--- src/rtl/mul_seq_arbiter_if.sv ---
// Handshake bundle for mul_seq_arbiter: two operand requesters and one
// product consumer. "master" is the requester/consumer side, "slave" the
// arbiter/multiplier side.
interface mul_seq_arbiter_if #(
  parameter int WIDTH = 8
);
  logic               req0_valid;
  logic [WIDTH-1:0]   req0_a;
  logic [WIDTH-1:0]   req0_b;
  logic               req0_ready;
  logic               req1_valid;
  logic [WIDTH-1:0]   req1_a;
  logic [WIDTH-1:0]   req1_b;
  logic               req1_ready;
  logic               rsp_valid;
  logic               rsp_ready;
  logic [2*WIDTH-1:0] rsp_prod;
  logic               rsp_id;

  modport master (
    output req0_valid, req0_a, req0_b, input req0_ready,
    output req1_valid, req1_a, req1_b, input req1_ready,
    input  rsp_valid, rsp_prod, rsp_id, output rsp_ready
  );

  modport slave (
    input  req0_valid, req0_a, req0_b, output req0_ready,
    input  req1_valid, req1_a, req1_b, output req1_ready,
    output rsp_valid, rsp_prod, rsp_id, input rsp_ready
  );
endinterface

--- src/rtl/mul_seq_arbiter.sv ---
// Two-requester arbiter in front of one shift-add multiplier.
//
// state | meaning
// IDLE  | waiting; ready granted to one valid requester (round-robin on tie)
// RUN   | one shift-add step per cycle, WIDTH steps (fewer with early exit)
// DONE  | product held on rsp_* until the consumer takes it
//
// Optional feature: define MUL_SEQ_EARLY_EXIT_EN to leave RUN as soon as the
// remaining multiplier bits are all zero. Default build always runs WIDTH steps.
module mul_seq_arbiter #(
  parameter int WIDTH = 8
) (
  input  logic                clk,
  input  logic                rst,
  mul_seq_arbiter_if.slave    bus,
  output logic                busy
);
  localparam int PW = 2 * WIDTH;
  localparam int CW = (WIDTH > 1) ? $clog2(WIDTH) : 1;

  typedef enum logic [1:0] {IDLE, RUN, DONE} state_t;

  state_t           state;
  logic [PW-1:0]    mcand;
  logic [PW-1:0]    acc;
  logic [PW-1:0]    sum;
  logic [PW-1:0]    prod_q;
  logic [WIDTH-1:0] mplier;
  logic [CW-1:0]    cnt;
  logic             op_id;
  logic             ptr;
  logic             id_q;
  logic             valid_q;
  logic             grant0;
  logic             grant1;
  logic             accept;
  logic             last;

  // Grant: a sole valid wins; with both valid the pointer decides.
  always_comb begin
    grant0 = bus.req0_valid && (!bus.req1_valid || !ptr);
    grant1 = bus.req1_valid && (!bus.req0_valid || ptr);
  end

  assign bus.req0_ready = (state == IDLE) && !rst && grant0;
  assign bus.req1_ready = (state == IDLE) && !rst && grant1;
  assign accept         = bus.req0_ready || bus.req1_ready;

  // The single shared adder of the datapath.
  assign sum = mplier[0] ? (acc + mcand) : acc;

`ifdef MUL_SEQ_EARLY_EXIT_EN
  assign last = (cnt == CW'(WIDTH - 1)) || ((mplier >> 1) == '0);
`else
  assign last = (cnt == CW'(WIDTH - 1));
`endif

  assign bus.rsp_valid = valid_q;
  assign bus.rsp_prod  = prod_q;
  assign bus.rsp_id    = id_q;
  assign busy          = (state != IDLE);

  // Sequencer and datapath; response outputs are registered and cleared
  // whenever no response is being offered.
  always_ff @(posedge clk) begin
    if (rst) begin
      state   <= IDLE;
      mcand   <= '0;
      mplier  <= '0;
      acc     <= '0;
      cnt     <= '0;
      op_id   <= 1'b0;
      ptr     <= 1'b0;
      valid_q <= 1'b0;
      prod_q  <= '0;
      id_q    <= 1'b0;
    end else begin
      case (state)
        IDLE: begin
          if (accept) begin
            mcand  <= PW'(bus.req1_ready ? bus.req1_a : bus.req0_a);
            mplier <= bus.req1_ready ? bus.req1_b : bus.req0_b;
            op_id  <= bus.req1_ready;
            ptr    <= !bus.req1_ready;
            acc    <= '0;
            cnt    <= '0;
            state  <= RUN;
          end
        end
        RUN: begin
          acc    <= sum;
          mcand  <= mcand << 1;
          mplier <= mplier >> 1;
          cnt    <= cnt + 1'b1;
          if (last) begin
            valid_q <= 1'b1;
            prod_q  <= sum;
            id_q    <= op_id;
            state   <= DONE;
          end
        end
        DONE: begin
          if (bus.rsp_ready) begin
            valid_q <= 1'b0;
            prod_q  <= '0;
            id_q    <= 1'b0;
            state   <= IDLE;
          end
        end
        default: state <= IDLE;
      endcase
    end
  end
endmodule

--- src/flat_wrapper.sv ---
// flat-port wrapper written by rule: the top's interface ports become plain ports
module mul_seq_arbiter_flat 
#(
  parameter int WIDTH = 8
)
  (clk, rst, busy, bus_req0_valid, bus_req0_a, bus_req0_b, bus_req0_ready, bus_req1_valid, bus_req1_a, bus_req1_b, bus_req1_ready, bus_rsp_valid, bus_rsp_prod, bus_rsp_id, bus_rsp_ready);
  mul_seq_arbiter_if #(.WIDTH(WIDTH)) bus_i ();
  input  logic clk;
  input  logic rst;
  output logic busy;
  input wire logic [$bits(bus_i.req0_valid)-1:0] bus_req0_valid;
  input wire logic [$bits(bus_i.req0_a)-1:0] bus_req0_a;
  input wire logic [$bits(bus_i.req0_b)-1:0] bus_req0_b;
  output wire logic [$bits(bus_i.req0_ready)-1:0] bus_req0_ready;
  input wire logic [$bits(bus_i.req1_valid)-1:0] bus_req1_valid;
  input wire logic [$bits(bus_i.req1_a)-1:0] bus_req1_a;
  input wire logic [$bits(bus_i.req1_b)-1:0] bus_req1_b;
  output wire logic [$bits(bus_i.req1_ready)-1:0] bus_req1_ready;
  output wire logic [$bits(bus_i.rsp_valid)-1:0] bus_rsp_valid;
  output wire logic [$bits(bus_i.rsp_prod)-1:0] bus_rsp_prod;
  output wire logic [$bits(bus_i.rsp_id)-1:0] bus_rsp_id;
  input wire logic [$bits(bus_i.rsp_ready)-1:0] bus_rsp_ready;
  assign bus_i.req0_valid = bus_req0_valid;
  assign bus_i.req0_a = bus_req0_a;
  assign bus_i.req0_b = bus_req0_b;
  assign bus_req0_ready = bus_i.req0_ready;
  assign bus_i.req1_valid = bus_req1_valid;
  assign bus_i.req1_a = bus_req1_a;
  assign bus_i.req1_b = bus_req1_b;
  assign bus_req1_ready = bus_i.req1_ready;
  assign bus_rsp_valid = bus_i.rsp_valid;
  assign bus_rsp_prod = bus_i.rsp_prod;
  assign bus_rsp_id = bus_i.rsp_id;
  assign bus_i.rsp_ready = bus_rsp_ready;
  mul_seq_arbiter #(.WIDTH(WIDTH)) u_core (.clk(clk), .rst(rst), .bus(bus_i), .busy(busy));
endmodule
--- config.mk ---
export PLATFORM = asap7
export DESIGN_NAME = mul_seq_arbiter_flat
export DESIGN_NICKNAME = d
export VERILOG_FILES = /design/src/rtl/mul_seq_arbiter_if.sv /design/src/rtl/mul_seq_arbiter.sv /design/src/flat_wrapper.sv
export SDC_FILE = /design/constraint.sdc
export NUM_CORES = 1
export LEC_CHECK = 0
export ABC_AREA = 1
export BUFFER_PORTS_ARGS = -buffer_cell BUFx4_ASAP7_75t_R
export CORE_MARGIN = 1
export CORE_UTILIZATION = 60
export CORNER = BC
export CTS_CLUSTER_DIAMETER = 30
export DETAILED_ROUTE_END_ITERATION = 10
export MAX_ROUTING_LAYER = M5
export PLACE_DENSITY = 0.92
export SLEW_MARGIN = 20
export SYNTH_ARGS = -nofsm -noshare
export SYNTH_HDL_FRONTEND = slang
export SYNTH_SLANG_ARGS = --single-unit
--- constraint.sdc ---
# times in ps, capacitances in fF
create_clock -name clk -period 280 [get_ports clk]
set_input_delay 28 -clock clk [delete_from_list [all_inputs] [get_ports clk]]
set_output_delay 28 -clock clk [all_outputs]
set_load 1 [all_outputs]
==> results.sh <==
export IMPL_status="completed"
export IMPL_hpwl_um=1023
export IMPL_max_slew_worst_pin_slew_ps=106.4
export IMPL_design_area_um2=76.88
export IMPL_final_common_cell="NAND2x1"
export IMPL_reg2reg_from="u_core.state[1]$_SDFFE_PP0P_"
export IMPL_critical_path_top_delay_family="flip-flops"
export IMPL_hold_end="u_core.mcand[7]$_SDFFE_PP0P_"
export IMPL_worstSetupStartpoint="u_core.state[1]$_SDFFE_PP0P_"
export IMPL_io_pins=58
export IMPL_dp_cells=692
export IMPL_area_growth_pct=10.89
export IMPL_yosys_top_cells_area="DFFHQNx1, NAND2x1, AOI21x1, NOR2x1, OAI21x1"
export IMPL_hold_path_class="primary input to flip-flop"
export IMPL_clock_latency_ps=47
export IMPL_seq_power_share_pct=43.4
export IMPL_peakVddDrop_mv=6.369
export IMPL_startpoint_type="flip-flop"
export IMPL_final_antenna_net_count=0
export IMPL_rsz0062_at_grt="no"
export IMPL_required_ps=252
export IMPL_grt_pass1_vias=4747
export IMPL_place_ws_ps=35.98
export IMPL_syn_area_um2=69.33
export IMPL_yosys_warnings=1
export IMPL_port_buffers=57
export IMPL_synth_comb_area_leader="compound AO/OA/AOI/OAI gates"
export IMPL_cts_root_buf="BUFx4"
export IMPL_fin_crit_ps=248.1
export IMPL_leakage_nw=49.10
export IMPL_fin_ws_ps=31.90
export IMPL_skew_ps=3.527
export IMPL_routabilityCongestion=0.6664
export IMPL_routedWlPerCell_um=1.843
export IMPL_hold_buffers=0
export IMPL_m2_usage_pct=22.61
export IMPL_pwr_density_cell_mw_per_mm2=12490
export IMPL_final_max_slew_viol_count=0
export IMPL_r2r_end="u_core.bus.rsp_prod[15]$_SDFFE_PP0P_"
export IMPL_fin_util_pct=68.29
export IMPL_crit_arrival_ps=220
export IMPL_end_kind="output port"
export IMPL_switchingPower_mw=0.3152
export IMPL_layout_common_cells="NAND2x1, NOR2x1, BUFx4"
export IMPL_clk_pin_slew_ps=17
export IMPL_synthArstFlopShare_pct=0
export IMPL_avgSynthCellArea_um2=0.1185
export IMPL_setup_viol=0
export IMPL_hold_viol=0
export IMPL_core_area_um2=112.6
export IMPL_synthesis_nets=623
export IMPL_power_internal_mw=0.6451
export IMPL_fp_row_count=39
export IMPL_min_period_over_period_pct=88.61
export IMPL_wl_m3_um=658
export IMPL_m2Wirelength_um=492
export IMPL_ys_seq_elements=65
export IMPL_cpPeakStageDelay_ps=60
export IMPL_yosysSeqAreaShare_pct=27.34
export IMPL_grt_busiest_layer="M2"
export IMPL_yosys_area_share_adder_pct=0.4837
export IMPL_clockPowerShare_pct=26.7
export IMPL_initial_utilization_pct=61.58
export IMPL_post_cts_resized=0
export IMPL_grt_overflow_total=0
export IMPL_holdWs_ps=17.34
export IMPL_holdPathStages=4
export IMPL_fin_tns_setup_ps=0
export IMPL_die_w_um=12.75
export IMPL_ff2ff_setup_slack_ps=32
export IMPL_drt_total_wl_um=1301
export IMPL_n_antenna_cell=0
export IMPL_clk_path_buf_depth=2
export IMPL_drtIter0Drc=82
export IMPL_path_common_cell="NAND2x2"
export IMPL_ys_flop_type="DFFHQNx1"
export IMPL_fp_dieArea_um2=162.5
export IMPL_htreeDepth=3
export IMPL_dieHeight_um=12.75
export IMPL_max_slew_margin_rel_pct=66.76
export IMPL_drt_drc_violations_left=0
export IMPL_first_pass_iters=4
export IMPL_drive_gt1_share_pct=30.57
export IMPL_grt_max_degree=36
export IMPL_power_frac_comb_pct=29.9
export IMPL_post_cts_setup_buffer_count=0
export IMPL_cts_inserted_buffers=9
export IMPL_drv_cap=0
export IMPL_wl_m4_um=120
export IMPL_path_depth=6
export IMPL_placed_cell_area_um2=75.28
export IMPL_final_nets=663
export IMPL_fin_cells=706
export IMPL_use_m3_pct=21.02
export IMPL_cp_cell_sequence="NAND2x2 > NOR2x2 > NAND2x2 > INVx3 > BUFx3 > BUFx4"
export IMPL_criticalPathCategory="flip-flop to output port"
export IMPL_grt_usage_pct=13.24
export IMPL_cp_max_fo=16
export IMPL_holdCritStartpoint="bus_req1_a[7]"
export IMPL_grt_first_pass_wirelength_um=2162
export IMPL_synth_cell_types=34
export IMPL_avgViaCountPerCell=6.983
export IMPL_synthSimpleGateAreaFrac_pct=25.03
export IMPL_slowest_stage="DFFHQNx1"
export IMPL_synth_xor_area_share_pct=6.940
export IMPL_cts_tree="done"
export IMPL_vias=4930
export IMPL_synth_compound_area_share_pct=31.17
export IMPL_synth_top_area_share_pct=27.34
export IMPL_synthCells=585
export IMPL_rr_worst_depth=9
export IMPL_yosysTopAreaCell="DFFHQNx1"
export IMPL_globalRoutem4Util_pct=2.769
export IMPL_max_clock_freq_ghz=4.031
export IMPL_switching_share_pct=32.82
export IMPL_total_power_mw=0.9604
export IMPL_path_buf_inv=3
export IMPL_clock_sinks=65
## power by group through the flow
stage	Clock, mW	Combinational (mW)	Sequential, mW
final	0.257	0.287	0.417
after floorplan	0	0.260	0.415
after CTS	0.258	0.286	0.417
after global placement	0	0.281	0.428
after global routing	0.269	0.297	0.418
after detailed placement	0	0.285	0.429
## area by class of cell
class                   count  area, um2
fillers                   560      35.71
clock buffers              12      1.458
inverters                  62      2.785
flip-flops and latches     65      18.95
well taps                  78      2.274
multi-input cells         416      44.10
clock inverters             2     0.1458
repair buffers             71      7.159
## worst min-delay path, cell delays in order
cell,delay [ps]
BUFx4,16
NAND2x1,8
AO32x1,18
AOI21x1,7
## logic make-up (layout without fill, tap and decap cells)
kind of cell | after synthesis | count (layout)
simple gates | 189 | 189
xor+xnor | 30 | 30
flops | 65 | 65
buf+inv | 104 | 147
compound gates | 195 | 195
fa+ha+maj | 2 | 2
## flip-flops by register name (all words and copies together) (netlist names)
name,count
u_core.op_id,1
u_core.bus.rsp_valid,1
u_core.bus.rsp_id,1
u_core.state,2
u_core.mplier,8
u_core.ptr,1
u_core.acc,16
u_core.cnt,3
u_core.mcand,16
u_core.bus.rsp_prod,16
## cells in the mapped netlist, types with 11 or more instances
master	n
BUFx2	35
DFFHQNx1	65
AND2x2	21
AO32x1	17
XNOR2x2	12
AOI21x1	55
OA21x2	23
OAI21x1	49
OR2x2	11
XOR2x2	18
NOR2x1	66
AO21x1	35
NAND2x1	76
INVx1	58
## worst max-delay path by stage
stage | endpoint | slack [ps]
global route | u_core.bus.rsp_prod[15]$_SDFFE_PP0P_ | 23
CTS | bus_req1_ready | 31
global placement | u_core.bus.rsp_prod[6]$_SDFFE_PP0P_ | 41
floorplan | u_core.bus.rsp_prod[6]$_SDFFE_PP0P_ | 57
finish | bus_req1_ready | 32
detailed placement | u_core.bus.rsp_prod[6]$_SDFFE_PP0P_ | 36
## routing by layer
metal | part of all wire, % | vias to the layer above
M2 | 38 | 2639
M4 | 9.2 | 33
M1 | - | 1987
M6 | 0 | 0
M5 | 2.3 | 0
M7 | 0 | -
M3 | 51 | 271
(Power assumes the default switching activity.)
